## src/rtl/spi_bridge_pkg.sv

```systemverilog
// Shared definitions for the AHB-to-SPI bridge: packet layout, widths and SPI-side FSM states.
package spi_bridge_pkg;

  localparam int PKT_W        = 41;
  localparam int DATA_W       = 32;
  localparam int ADDR_W       = 8;
  localparam int BIT_CNT_W    = 6;

  localparam int PKT_RW_BIT   = 40;
  localparam int PKT_ADDR_MSB = 39;
  localparam int PKT_ADDR_LSB = 32;
  localparam int PKT_DATA_MSB = 31;
  localparam int PKT_DATA_LSB = 0;

  typedef enum logic [2:0] {
    S_IDLE  = 3'd0,
    S_FETCH = 3'd1,
    S_LOAD  = 3'd2,
    S_SHIFT = 3'd3,
    S_PUSH  = 3'd4,
    S_GAP   = 3'd5
  } spi_state_e;

  // Plain-vector copies so a corrupted state register can still be decoded back to IDLE.
  localparam logic [2:0] ST_IDLE  = S_IDLE;
  localparam logic [2:0] ST_FETCH = S_FETCH;
  localparam logic [2:0] ST_LOAD  = S_LOAD;
  localparam logic [2:0] ST_SHIFT = S_SHIFT;
  localparam logic [2:0] ST_PUSH  = S_PUSH;
  localparam logic [2:0] ST_GAP   = S_GAP;

  function automatic logic pkt_is_write(input logic [PKT_W-1:0] pkt);
    return pkt[PKT_RW_BIT];
  endfunction

endpackage

```

## src/rtl/spi_sclk_gen.sv

```systemverilog
// SCLK generator: CLK_DIV HCLK cycles per half-period, with one-cycle strobes
// marking the cycle in which SCLK is about to rise or fall.
module spi_sclk_gen #(
  parameter int CLK_DIV = 4
) (
  input  logic HCLK,
  input  logic HRESET,
  input  logic clr,
  input  logic en,
  output logic rise_stb,
  output logic fall_stb,
  output logic sclk
);
  localparam int CNT_W = (CLK_DIV > 1) ? $clog2(CLK_DIV) : 1;
  localparam logic [CNT_W-1:0] CNT_MAX = CNT_W'(CLK_DIV - 1);

  logic [CNT_W-1:0] cnt_q, cnt_d;
  logic             sclk_q, sclk_d;
  logic             half_done;

  assign half_done = en && (cnt_q == CNT_MAX);
  assign rise_stb  = half_done && !sclk_q;
  assign fall_stb  = half_done && sclk_q;
  assign sclk      = sclk_q;

  always_comb begin
    cnt_d  = cnt_q;
    sclk_d = sclk_q;
    if (clr) begin
      cnt_d  = '0;
      sclk_d = 1'b0;
    end else if (half_done) begin
      cnt_d  = '0;
      sclk_d = !sclk_q;
    end else if (en) begin
      cnt_d = cnt_q + 1'b1;
    end
  end

  always_ff @(posedge HCLK or posedge HRESET) begin
    if (HRESET) begin
      cnt_q  <= '0;
      sclk_q <= 1'b0;
    end else begin
      cnt_q  <= cnt_d;
      sclk_q <= sclk_d;
    end
  end

endmodule

```

## src/rtl/spi_fifo_master.sv

```systemverilog
// SPI-side end of the AHB-to-SPI bridge: pops command packets from TxFIFO, runs one
// mode-0 frame per packet and pushes the read data of read frames into RxFIFO.
module spi_fifo_master
  import spi_bridge_pkg::*;
#(
  parameter int CLK_DIV = 4,
  parameter int CS_GAP  = 2
) (
  input  logic              HCLK,
  input  logic              HRESET,
  input  logic [PKT_W-1:0]  DATA_from_TxFIFO,
  input  logic              TxFIFO_empty,
  output logic              TxFIFO_rd_en,
  output logic [DATA_W-1:0] DATA_to_RxFIFO,
  output logic              RxFIFO_wr_en,
  input  logic              RxFIFO_full,
  output logic              SCLK,
  output logic              MOSI,
  input  logic              MISO,
  output logic              SS_N,
  output logic              busy
);
  localparam int GAP_W = (CS_GAP > 1) ? $clog2(CS_GAP) : 1;
  localparam logic [GAP_W-1:0] GAP_LAST = GAP_W'(CS_GAP - 1);

  logic [2:0]           state_q, state_d;
  logic [PKT_W-1:0]     tx_sr_q, tx_sr_d;
  logic [DATA_W-1:0]    rx_sr_q, rx_sr_d;
  logic [DATA_W-1:0]    rx_data_q, rx_data_d;
  logic [BIT_CNT_W-1:0] bit_cnt_q, bit_cnt_d;
  logic [GAP_W-1:0]     gap_cnt_q, gap_cnt_d;
  logic                 rw_q, rw_d;
  logic                 ss_n_q, ss_n_d;
  logic                 rd_en_q, rd_en_d;
  logic                 wr_en_q, wr_en_d;
  logic                 rise_stb, fall_stb;

  spi_sclk_gen #(.CLK_DIV(CLK_DIV)) u_sclk_gen (
    .HCLK     (HCLK),
    .HRESET   (HRESET),
    .clr      (state_q == ST_LOAD),
    .en       (state_q == ST_SHIFT),
    .rise_stb (rise_stb),
    .fall_stb (fall_stb),
    .sclk     (SCLK)
  );

  // MOSI is the top of the shift register, so clearing the register idles the line low.
  assign MOSI           = tx_sr_q[PKT_W-1];
  assign SS_N           = ss_n_q;
  assign TxFIFO_rd_en   = rd_en_q;
  assign RxFIFO_wr_en   = wr_en_q;
  assign DATA_to_RxFIFO = rx_data_q;
  assign busy           = (state_q != ST_IDLE);

  always_comb begin
    state_d   = state_q;
    tx_sr_d   = tx_sr_q;
    rx_sr_d   = rx_sr_q;
    rx_data_d = rx_data_q;
    bit_cnt_d = bit_cnt_q;
    gap_cnt_d = gap_cnt_q;
    rw_d      = rw_q;
    ss_n_d    = ss_n_q;
    rd_en_d   = 1'b0;
    wr_en_d   = 1'b0;
    case (state_q)
      ST_IDLE: begin
        if (!TxFIFO_empty) begin
          rd_en_d = 1'b1;
          state_d = ST_FETCH;
        end
      end
      ST_FETCH: state_d = ST_LOAD;
      ST_LOAD: begin
        tx_sr_d   = DATA_from_TxFIFO;
        rw_d      = pkt_is_write(DATA_from_TxFIFO);
        rx_sr_d   = '0;
        bit_cnt_d = BIT_CNT_W'(PKT_W);
        ss_n_d    = 1'b0;
        state_d   = ST_SHIFT;
      end
      ST_SHIFT: begin
        // Only the last DATA_W bits carry slave read data; address-phase MISO is dropped.
        if (rise_stb && (bit_cnt_q <= BIT_CNT_W'(DATA_W))) begin
          rx_sr_d = {rx_sr_q[DATA_W-2:0], MISO};
        end
        if (fall_stb) begin
          bit_cnt_d = bit_cnt_q - 1'b1;
          if (bit_cnt_d != '0) begin
            tx_sr_d = {tx_sr_q[PKT_W-2:0], 1'b0};
          end else begin
            tx_sr_d   = '0;
            ss_n_d    = 1'b1;
            gap_cnt_d = '0;
            state_d   = rw_q ? ST_GAP : ST_PUSH;
          end
        end
      end
      ST_PUSH: begin
        if (!RxFIFO_full) begin
          rx_data_d = rx_sr_q;
          wr_en_d   = 1'b1;
          gap_cnt_d = '0;
          state_d   = ST_GAP;
        end
      end
      ST_GAP: begin
        if (gap_cnt_q == GAP_LAST) begin
          state_d = ST_IDLE;
        end else begin
          gap_cnt_d = gap_cnt_q + 1'b1;
        end
      end
      default: state_d = ST_IDLE;
    endcase
  end

  always_ff @(posedge HCLK or posedge HRESET) begin
    if (HRESET) begin
      state_q   <= ST_IDLE;
      tx_sr_q   <= '0;
      rx_sr_q   <= '0;
      rx_data_q <= '0;
      bit_cnt_q <= '0;
      gap_cnt_q <= '0;
      rw_q      <= 1'b0;
      ss_n_q    <= 1'b1;
      rd_en_q   <= 1'b0;
      wr_en_q   <= 1'b0;
    end else begin
      state_q   <= state_d;
      tx_sr_q   <= tx_sr_d;
      rx_sr_q   <= rx_sr_d;
      rx_data_q <= rx_data_d;
      bit_cnt_q <= bit_cnt_d;
      gap_cnt_q <= gap_cnt_d;
      rw_q      <= rw_d;
      ss_n_q    <= ss_n_d;
      rd_en_q   <= rd_en_d;
      wr_en_q   <= wr_en_d;
    end
  end

endmodule

```

## config.mk

```make
export PLATFORM = ihp-sg13g2
export DESIGN_NAME = spi_fifo_master
export DESIGN_NICKNAME = d
export VERILOG_FILES = /design/src/rtl/spi_bridge_pkg.sv /design/src/rtl/spi_sclk_gen.sv /design/src/rtl/spi_fifo_master.sv
export SDC_FILE = /design/constraint.sdc
export NUM_CORES = 1
export LEC_CHECK = 0
export BUFFER_PORTS_ARGS = -buffer_cell sg13g2_buf_2
export CORE_MARGIN = 18
export CORE_UTILIZATION = 50
export CTS_CLUSTER_DIAMETER = 40
export DETAILED_ROUTE_END_ITERATION = 10
export GPL_TIMING_DRIVEN = 0
export PLACE_DENSITY = 0.76
export SLEW_MARGIN = 20
export SYNTH_ARGS = -nofsm -noshare
export SYNTH_HDL_FRONTEND = slang
export SYNTH_HIERARCHICAL = 1
export SYNTH_SLANG_ARGS = --single-unit
export TNS_END_PERCENT = 20
```

## constraint.sdc

```tcl
create_clock -name HCLK -period 7.47 [get_ports HCLK]
set_clock_uncertainty 0.2 [all_clocks]
set_input_delay 0.747 -clock HCLK [delete_from_list [all_inputs] [get_ports HCLK]]
set_output_delay 0.747 -clock HCLK [all_outputs]
set_load 0.005 [all_outputs]
```

==> flow_summary.json, run 1 <==
{
  "outcome": "finished with violations",
  "violations": "max-fanout violations",
  "grt_max_degree": 17,
  "critPathMaxStageDelay_ps": 190,
  "drv_cap": 0,
  "min_period_ps": 2332,
  "ys_ff_latch": 122,
  "final_common_cell": "nand3_1",
  "drv_slew": 0,
  "worst_path_most_repeated_cell": "buf_1",
  "coreArea_um2": 20140,
  "worstRegToRegCells": 15,
  "min_to": "tx_sr_q[20]",
  "path_max_fanout": 8,
  "syn_inst": 571,
  "post_dp_cell_area_um2": 11700,
  "cellPowerDensity_nw_per_um2": 136.2,
  "die_w_um": 180.4,
  "cts.clk_slew.worst_paths_ps": 20,
  "synth_nets": 617,
  "grt_overflow": 0,
  "grt_pass1_vias": 5272,
  "hp-start": "tx_sr_q[19]",
  "final_cell_mix": "nand3_1, dfrbpq_1, buf_2",
  "start_util_pct": 51.77,
  "drtIter0Drc": 269,
  "final_nets": 822,
  "avgSynthCellArea_um2": 18.26,
  "dieArea_um2": 32550,
  "layout-drive-gt1-share_pct": 22.44,
  "cts_setup_buffers": 0,
  "clkSinkCount": 122,
  "fin_cells": 780,
  "ys_warn_count": 4,
  "cts-buffers-inserted": 49,
  "period_share_pct": 31.22,
  "rows": 37,
  "wl_per_cell_um": 27.58,
  "crit_slowest_cell": "dfrbpq_1",
  "regToRegSetupSlack_ps": 5140,
  "stdcell_area_um2": 13230,
  "taps": 0,
  "worstPathRequired_ps": 7510,
  "timing.fmax_mhz": 428.8,
  "cellLeakagePower_uw": 0.5482,
  "tightestPinTransition_ps": 264.9,
  "relSlewSlack_pct": 89.43,
  "num_vias": 5200,
  "r2r_end": "tx_sr_q[12]",
  "antenna_cells": 0,
  "end_kind": "flip-flop",
  "clk_latency_ps": 360,
  "io_buffers": 83,
  "avgViaCountPerCell": 6.667,
  "hp-class": "flip-flop to flip-flop",
  "finalSetupViolations": 0,
  "hold_buffers": 0,
  "drt_wl_total_um": 21510,
  "dp_hpwl_um": 15510,
  "crit_buf_inv": 9,
  "clockRootBuffer": "buf_8",
  "cts_tree": "built",
  "antenna_found_initial": 0,
  "grt_pass1_wl_um": 34500,
  "synthToLayoutAreaGrowth_pct": 26.90,
  "pin_count": 84,
  "clock_path_buffers": 3,
  "firstDrtPassIters": 5,
  "ir_worst_vdd_uv": 3609,
  "yosys.cell_types.count": 26,
  "finalHoldViolCount": 0,
  "hold_depth": 2,
  "place_congestion": 0.5209,
  "syn-cell-area_um2": 10430,
  "worstPathArrival_ps": 2370,
  "cts_resized": 0,
  "drv_fanout": 1,
  "crit_type": "flip-flop to flip-flop",
  "ant_nets": 0,
  "critPathTopFamily": "buffers and inverters",
  "seq_area_frac_synth_pct": 57.33,
  "critical_path_depth": 15,
  "place_inst": 725,
  "rr_startpoint": "state_q[0]",
  "drc": 0,
  "grt_use_total_pct": 9.036,
  "h-tree-depth": 5,
  "cp-start-kind": "flip-flop",
  "tns_ps": 0,
  "die_y_um": 180.4,
  "rsz0062_at_grt": "no",
  "crit_chain": "buf_8 > buf_1 > nand3b_1 > inv_1 > buf_1 > buf_1 > nand3_1 > nor2_1 > o21ai_1 > buf_2 > buf_1 > buf_2 > buf_1 > a21oi_1 > a22oi_1"
}
cells in the mapped netlist:
cell | n | share of area [%]
nand3_1 | 134 | 12
dfrbpq_1 | 122 | 57
inv_1 | 49 | 2.6
a22oi_1 | 41 | 4.3
a21oi_1 | 39 | 3.4
mux2_1 | 33 | 5.7
nand4_1 | 32 | 3.3
buf_2 | 24 | 2.1
o21ai_1 | 22 | 1.9
buf_1 | 14 | 0.97
buf_4 | 13 | 1.8
nor2_1 | 12 | 0.84
a21o_1 | 5 | 0.61
buf_8 | 4 | 0.90
nand2_1 | 4 | 0.28
nand2b_1 | 4 | 0.35
nor3_1 | 4 | 0.35
or2_1 | 3 | 0.26
nand3b_1 | 2 | 0.24
nor2b_1 | 2 | 0.17
nor4_1 | 2 | 0.21
xnor2_1 | 2 | 0.28
inv_2 | 1 | 0.070
nor2_2 | 1 | 0.10
or3_1 | 1 | 0.12
xor2_1 | 1 | 0.14
how the worst max path moves through the flow:
stage                                     to       start  slack (ps)
after CTS                        tx_sr_q[12]  state_q[0]        5140
after global placement    DATA_to_RxFIFO[13]      HRESET        3530
after detailed placement         tx_sr_q[12]  state_q[0]        5190
after floorplan            DATA_to_RxFIFO[0]      HRESET        4280
after global routing             tx_sr_q[31]  state_q[0]        4910
final                            tx_sr_q[12]  state_q[0]        5140
tightest hold or removal path, stage by stage, from the launching register on:
cell,delay [ps]
dfrbpq_1,170
nand3_1,40
a22oi_1,50
where the power goes:
group / internal [µW] / switching [µW] / total [µW]
sequential: 882 / 3.16 / 885
combinational: 11.5 / 16.1 / 27.7
clock: 636 / 253 / 889
routing by layer:
| layer | GRT usage [%] | vias up | routed length [µm] |
|---|---|---|---|
| Metal4 | 0.6287 | 9 | 1060 |
| Metal3 | 12.93 | 172 | 9026 |
| Metal1 | - | 2574 | - |
| Metal2 | 24.00 | 2445 | 11390 |
| Metal5 | 0 | - | 38 |
metrics by stage:
| step | util, % | worst slack, ps | hold slack (ps) | power [µW] |
|---|---|---|---|---|
| 3_5_place_dp | 58.07 | 5187 | 87.01 | 918.3 |
| 6_report | 65.70 | 5138 | 94.84 | 1802 |
| 3_3_place_gp | 55.51 | 3534 | 83.55 | 920.5 |
| 4_1_cts | 65.70 | 5139 | 94.43 | 1807 |
| 2_1_floorplan | - | 4276 | 73.35 | 906.7 |
| 5_1_grt | 65.70 | 4908 | 71.74 | 1850 |
area by class of cell:
type / instances / area, µm²
multi-input combinational: 344 / 3574
timing repair buffer: 154 / 1268
sequential: 122 / 5977
clock buffer: 49 / 1504
inverter: 50 / 274.0
buffer: 55 / 602.4
fill: 927 / 6907
clock inverter: 6 / 32.66
logic make-up after synthesis:
| group | count (synthesis) | share of synthesized area, % |
|---|---|---|
| simple gates | 201 | 17.93 |
| flops | 122 | 57.33 |
| compound gates | 107 | 10.18 |
| buf+inv | 105 | 8.406 |
| mux | 33 | 5.743 |
| xor+xnor | 3 | 0.4177 |
state kept, by name (all words and copies together) (netlist names), 2 cells and up:
signal,count
state_q,3
DATA_to_RxFIFO,32
tx_sr_q,41
rx_sr_q,32
u_sclk_gen/cnt_q,2
bit_cnt_q,6
(Power assumes the default switching activity.)
==> inputs of run 2 (changes only) <==
Settings changed: ABC_AREA set to 1.
Clock period 7.47 ns to 2.4 ns, I/O delays scaled along.
==> run 2 against run 1 <==
The flow still finishes with violations (max-fanout violations); via count increased by 3.3%; sequential cell count is the same; sequential share of layout area shrank 2.4 points; non-clock buffer count increased by 31; largest cell class unchanged; wire length up 3.4%.
==> flow_summary.json, run 2 <==
{
  "final_nets": 936,
  "ir_worst_vdd_uv": 6824,
  "ys_ff_latch": 122,
  "syn_inst": 644,
  "tightestPinTransition_ps": 269.7,
  "timing.fmax_mhz": 441.6,
  "post_dp_cell_area_um2": 11670,
  "cp-startpoint": "state_q[2]",
  "crit_buf_inv": 10,
  "outcome": "finished with violations",
  "die_y_um": 180.6,
  "min_period_ps": 2264,
  "worstPathRequired_ps": 2440,
  "p_total_uw": 5706,
  "finalSetupViolations": 0,
  "wl_metal2_um": 12400,
  "dp_hpwl_um": 14880,
  "cellPowerDensity_nw_per_um2": 407.8,
  "dr_wl_metal4_um": 1068,
  "crit_chain": "buf_8 > buf_2 > nor2_2 > buf_4 > buf_1 > buf_1 > nand3_1 > nor2_2 > o21ai_1 > buf_2 > buf_4 > buf_2 > buf_1 > buf_1 > a21oi_1 > a21oi_1",
  "p_seq_share_pct": 48.6,
  "rows": 38,
  "coreArea_um2": 20680,
  "drtIter0Drc": 316,
  "dieArea_um2": 32600,
  "fin_cells": 894,
  "final_cell_mix": "dfrbpq_1, nor2_1, buf_2",
  "io_buffers": 83,
  "crit_slowest_cell": "dfrbpq_1",
  "worstRegToRegCells": 16,
  "antenna_cells": 0,
  "critPathMaxStageDelay_ps": 180,
  "layout-drive-gt1-share_pct": 24.38,
  "synth_nets": 690,
  "top_register": "tx_sr_q",
  "cts.clk_slew.worst_paths_ps": 20,
  "rr_startpoint": "state_q[2]",
  "yosysMostFrequentCell": "dfrbpq_1",
  "drv_slew": 0,
  "synth_top_area_share_pct": 57.21,
  "antenna_found_initial": 0,
  "switchingPower_uw": 877.3,
  "cts_tree": "built",
  "clk_latency_ps": 370,
  "place_inst": 792,
  "cts-buffers-inserted": 49,
  "end_kind": "flip-flop",
  "hp-class": "flip-flop to flip-flop",
  "wl_per_cell_um": 24.88,
  "ys_warn_count": 4,
  "final_common_cell": "dfrbpq_1",
  "hp-start": "rx_sr_q[27]",
  "grt_pass1_vias": 5444,
  "path_max_fanout": 8,
  "highest_layer": "Metal4",
  "worstPathArrival_ps": 2300,
  "drv_fanout": 1,
  "grt_use_total_pct": 9.177,
  "relSlewSlack_pct": 89.25,
  "place_congestion": 0.4771,
  "stdcell_area_um2": 13990,
  "pwr-share-clk_pct": 48.4,
  "synthTopCellsByCount": "dfrbpq_1, nor2_1, a21oi_1",
  "largest_reg_flops": 41,
  "dr_wl_metal3_um": 8778,
  "sw_frac_of_total_pct": 15.38,
  "ant_nets": 0,
  "yosys.area.top_type": "dfrbpq_1",
  "die_w_um": 180.6,
  "crit_type": "flip-flop to flip-flop",
  "clkSinkCount": 122,
  "hold_depth": 2,
  "synthToLayoutAreaGrowth_pct": 33.92,
  "taps": 0,
  "critPathTopFamily": "buffers and inverters",
  "seq_area_frac_synth_pct": 57.21,
  "grt_pass1_wl_um": 35330,
  "yosys.cell_types.count": 24,
  "clock_path_buffers": 3,
  "grt_max_degree": 17,
  "r2r_end": "tx_sr_q[37]",
  "period_share_pct": 94.35,
  "avgViaCountPerCell": 6.006,
  "h-tree-depth": 5,
  "post-route-util_pct": 67.64,
  "firstDrtPassIters": 4,
  "min_to": "rx_sr_q[27]",
  "pin_count": 84,
  "worst_path_most_repeated_cell": "buf_1",
  "cellLeakagePower_uw": 0.5370,
  "clockRootBuffer": "buf_8",
  "ys.flop_type": "dfrbpq_1",
  "grt_overflow": 0,
  "drt_wl_total_um": 22250,
  "syn-cell-area_um2": 10450,
  "violations": "max-fanout violations",
  "synthTopCellsByArea": "dfrbpq_1, a21oi_1, nor2_1",
  "avgSynthCellArea_um2": 16.22,
  "num_vias": 5369,
  "regToRegSetupSlack_ps": 140,
  "drv_cap": 0,
  "comb_power_share_pct": 2.9,
  "cp-start-kind": "flip-flop",
  "finalHoldViolCount": 0,
  "internal_power_uw": 4828,
  "drc": 0,
  "start_util_pct": 50.51
}
run 2: kinds of logic (layout without fill, tap and decap cells):
logic type	count (synthesis)	count (layout)	share of synthesized area (%)
flip-flops	122	122	57.21
AND/OR/NAND/NOR	298	298	23.72
buffers and inverters	94	344	7.399
AO/OA/AOI/OAI	128	128	11.32
multiplexers	2	2	0.3474
run 2: worst max path at each step:
stage / slack [ps] / cells past startpoint / end
6_report: 140 / 16 / tx_sr_q[37]
5_1_grt: -30 / 16 / tx_sr_q[27]
4_1_cts: 2 / 19 / rx_sr_q[20]
3_5_place_dp: -140 / 19 / rx_sr_q[21]
3_3_place_gp: 250 / 2 / DATA_to_RxFIFO[9]
2_1_floorplan: 570 / 15 / rx_sr_q[0]
run 2: metal layers:
| layer | vias up | global-route usage, % |
|---|---|---|
| Metal5 | - | 0 |
| Metal4 | 0 | 0.8233 |
| Metal3 | 166 | 12.77 |
| Metal2 | 2505 | 24.68 |
| Metal1 | 2698 | - |
run 2: area by class of cell:
type                            instances  area [µm²]
Sequential cell                       122        5977
Timing Repair Buffer                  195        2001
Buffer                                 45       491.7
Fill cell                             969        6693
Clock inverter                          6       32.66
Clock buffer                           49        1504
Multi-Input combinational cell        428        3701
Inverter                               49       283.0
run 2: power by group through the flow:
stage	Combinational (µW)	Clock, µW	Sequential (µW)
after global routing	185	2880	2780
after CTS	167	2770	2770
after global placement	109	0	2800
final	168	2760	2770
after detailed placement	121	0	2790
after floorplan	51.0	0	2790
run 2: worst register-to-register path, stage delays in order, from the launching register on:
cell      delay, ps
dfrbpq_1        180
buf_8            80
buf_2           110
nor2_2           80
buf_4           130
buf_1           100
buf_1           120
nand3_1         180
nor2_2          100
o21ai_1          60
buf_2           110
buf_4            90
buf_2           120
buf_1           120
buf_1           160
a21oi_1         120
a21oi_1          90
run 2: through the flow:
| stage | TNS [ps] | setup slack [ps] | hold slack [ps] |
|---|---|---|---|
| after floorplan | 0 | 573.1 | 66.69 |
| after global placement | 0 | 248.0 | 81.80 |
| after detailed placement | -2911 | -135.1 | 82.12 |
| after CTS | 0 | 2.195 | 2.023 |
| after global routing | -125.8 | -28.89 | 110.3 |
| final | 0 | 135.5 | 93.54 |
run 2: what timing repair did:
action                                 4_1_cts  5_1_grt
pin swaps                                    1        2
resized for setup                            4        6
hold buffers                                44        1
endpoints found under the hold margin       47        2
setup endpoints to repair                   24       52
setup buffers                                0        3
gates cloned                                 0        0
==> inputs of run 3 (changes only) <==
Settings changed: CAP_MARGIN set to 20.
Clock period 2.4 ns to 2.1 ns, I/O delays scaled along.
==> run 3 against run 2 <==
The flow still finishes with violations (max-fanout violations); core utilization is 0.37 points higher; cell count unchanged; worst setup slack lost 15 ps; first-iteration DRC count is 10% lower; combinational power rose by 15%; register-to-register slack barely moved; non-clock buffer count unchanged; worst hold slack got worse by 6.7 ps; sequential share of layout area shrank 0.23 points; critical endpoint is now rx_sr_q[20]; highest routed layer unchanged.
==> flow_summary.json, run 3 (synthesis gave the netlist of run 2 again) <==
{
  "sw_frac_of_total_pct": 15.39,
  "worstPathArrival_ps": 2030,
  "drv_cap": 0,
  "ant_nets": 0,
  "layout-drive-gt1-share_pct": 25.39,
  "crit_type": "flip-flop to flip-flop",
  "path_max_fanout": 8,
  "rsz0062_at_grt": "no",
  "drtIter0Drc": 283,
  "grt_max_degree": 17,
  "final_nets": 936,
  "io_buffers": 83,
  "timing.fmax_mhz": 505.3,
  "place_congestion": 0.4771,
  "violations": "max-fanout violations",
  "final_common_cell": "dfrbpq_1",
  "grt_overflow": 0,
  "min_period_ps": 1979,
  "rows": 38,
  "num_vias": 5267,
  "relSlewSlack_pct": 89.60,
  "h-tree-depth": 5,
  "tightestPinTransition_ps": 260.7,
  "hp-class": "flip-flop to flip-flop",
  "dieArea_um2": 32600,
  "worstPathRequired_ps": 2150,
  "synthToLayoutAreaGrowth_pct": 34.65,
  "clk_latency_ps": 370,
  "ir_worst_vdd_uv": 10180,
  "post-route-util_pct": 68.01,
  "fin_ws_ps": 121.0,
  "finalHoldViolCount": 0,
  "clkSinkCount": 122,
  "die_w_um": 180.6,
  "cellLeakagePower_uw": 0.5373,
  "stdcell_area_um2": 14070,
  "cts-buffers-inserted": 49,
  "cellPowerDensity_nw_per_um2": 463.6,
  "coreArea_um2": 20680,
  "avgViaCountPerCell": 5.891,
  "pwr-share-clk_pct": 48.4,
  "grt_use_total_pct": 9.043,
  "top_register": "tx_sr_q",
  "post_dp_cell_area_um2": 11670,
  "critPathTopFamily": "buffers and inverters",
  "grt_pass1_vias": 5437,
  "cts_tree": "built",
  "wl_per_cell_um": 24.52,
  "finalSetupViolations": 0,
  "cts.clk_slew.worst_paths_ps": 20,
  "antenna_cells": 0,
  "start_util_pct": 50.51,
  "comb_power_share_pct": 3.0,
  "taps": 0,
  "outcome": "finished with violations",
  "grt_pass1_wl_um": 34940,
  "clockRootBuffer": "buf_8",
  "largest_reg_flops": 41,
  "drv_fanout": 1,
  "firstDrtPassIters": 4,
  "drc": 0,
  "drt_wl_total_um": 21920,
  "cp-start-kind": "flip-flop",
  "clock_path_buffers": 3,
  "pin_count": 84,
  "final_cell_mix": "dfrbpq_1, nor2_1, buf_2",
  "antenna_found_initial": 0,
  "critPathMaxStageDelay_ps": 180,
  "crit_slowest_cell": "dfrbpq_1",
  "crit_buf_inv": 9,
  "internal_power_uw": 5518,
  "period_share_pct": 94.24,
  "crit_chain": "buf_8 > buf_2 > nor2_2 > buf_8 > buf_4 > nand3_1 > nor2_2 > o21ai_1 > buf_2 > nor2_2 > buf_4 > inv_4 > nand2_2 > buf_8 > buf_4 > nand2_2 > nand2_1",
  "dp_slack_ps": -435.1,
  "dp_hpwl_um": 14880,
  "drv_slew": 0,
  "switchingPower_uw": 1003,
  "die_y_um": 180.6,
  "end_kind": "flip-flop",
  "p_seq_share_pct": 48.6
}
## run 3: changes by cell type in the layout (fill, tap and decap cells not counted)
cell / change
buf_2: +2
a21oi_2: +3
buf_1: -6
a21oi_1: -3
buf_8: +3
buf_4: +1
## run 3: layer usage
| metal | GRT usage, % | routed length [µm] |
|---|---|---|
| Metal2 | 24.09 | 12350 |
| Metal3 | 12.88 | 8868 |
| Metal4 | 0.6449 | 705 |
| Metal5 | 0 | 0 |
## run 3: path summary, 6_finish.rpt
path                            start                  end  slack (ps)  cells after the start
max                        state_q[2]          rx_sr_q[20]         120                     17
max in group asynchronous      HRESET          tx_sr_q[17]         490                      7
min in group asynchronous      HRESET  u_sclk_gen/cnt_q[0]         280                      3
max reg2reg                state_q[2]          rx_sr_q[20]         120                     17
min                         gap_cnt_q            gap_cnt_q          90                      2
min reg2reg                 gap_cnt_q            gap_cnt_q          90                      2
## run 3: final cells by class
cell class / instances / area (µm²)
buffer: 45 / 511.7
fill: 955 / 6617
sequential: 122 / 5977
inverter: 49 / 283.0
clock buffer: 49 / 1504
clock inverter: 6 / 32.66
timing repair buffer: 195 / 2041
multi-input combinational: 428 / 3718
## run 3: worst min-delay path, delay by kind of cell, from the launching register on
kind             cells  cell delay [ps]
flip-flops           1              170
AND/OR/NAND/NOR      2               80
## run 3: power by group through the flow
stage | logic, µW | registers (µW) | clock network [µW]
floorplan | 58.3 | 3190 | 0
global placement | 125 | 3200 | 0
detailed placement | 138 | 3190 | 0
CTS | 192 | 3170 | 3160
global route | 211 | 3170 | 3300
finish | 193 | 3170 | 3160
## run 3: stage by stage
stage                     instances  hold slack [ps]  TNS [ps]  total power (µW)
final                           894            86.80         0              6522
after detailed placement        792            82.12    -17540              3327
after global routing            894            88.56         0              6681
after CTS                       892            89.14         0              6522
after floorplan                 644            65.85         0              3248
after global placement          727            81.80    -439.9              3320
## run 3: what timing repair did
action | CTS | global route
setup buffers | 2 | 2
gates resized for setup | 11 | 15
endpoints found under the hold margin | 49 | 0
pin swaps | 2 | 3
hold buffers | 45 | 0
setup endpoints to repair | 79 | 65
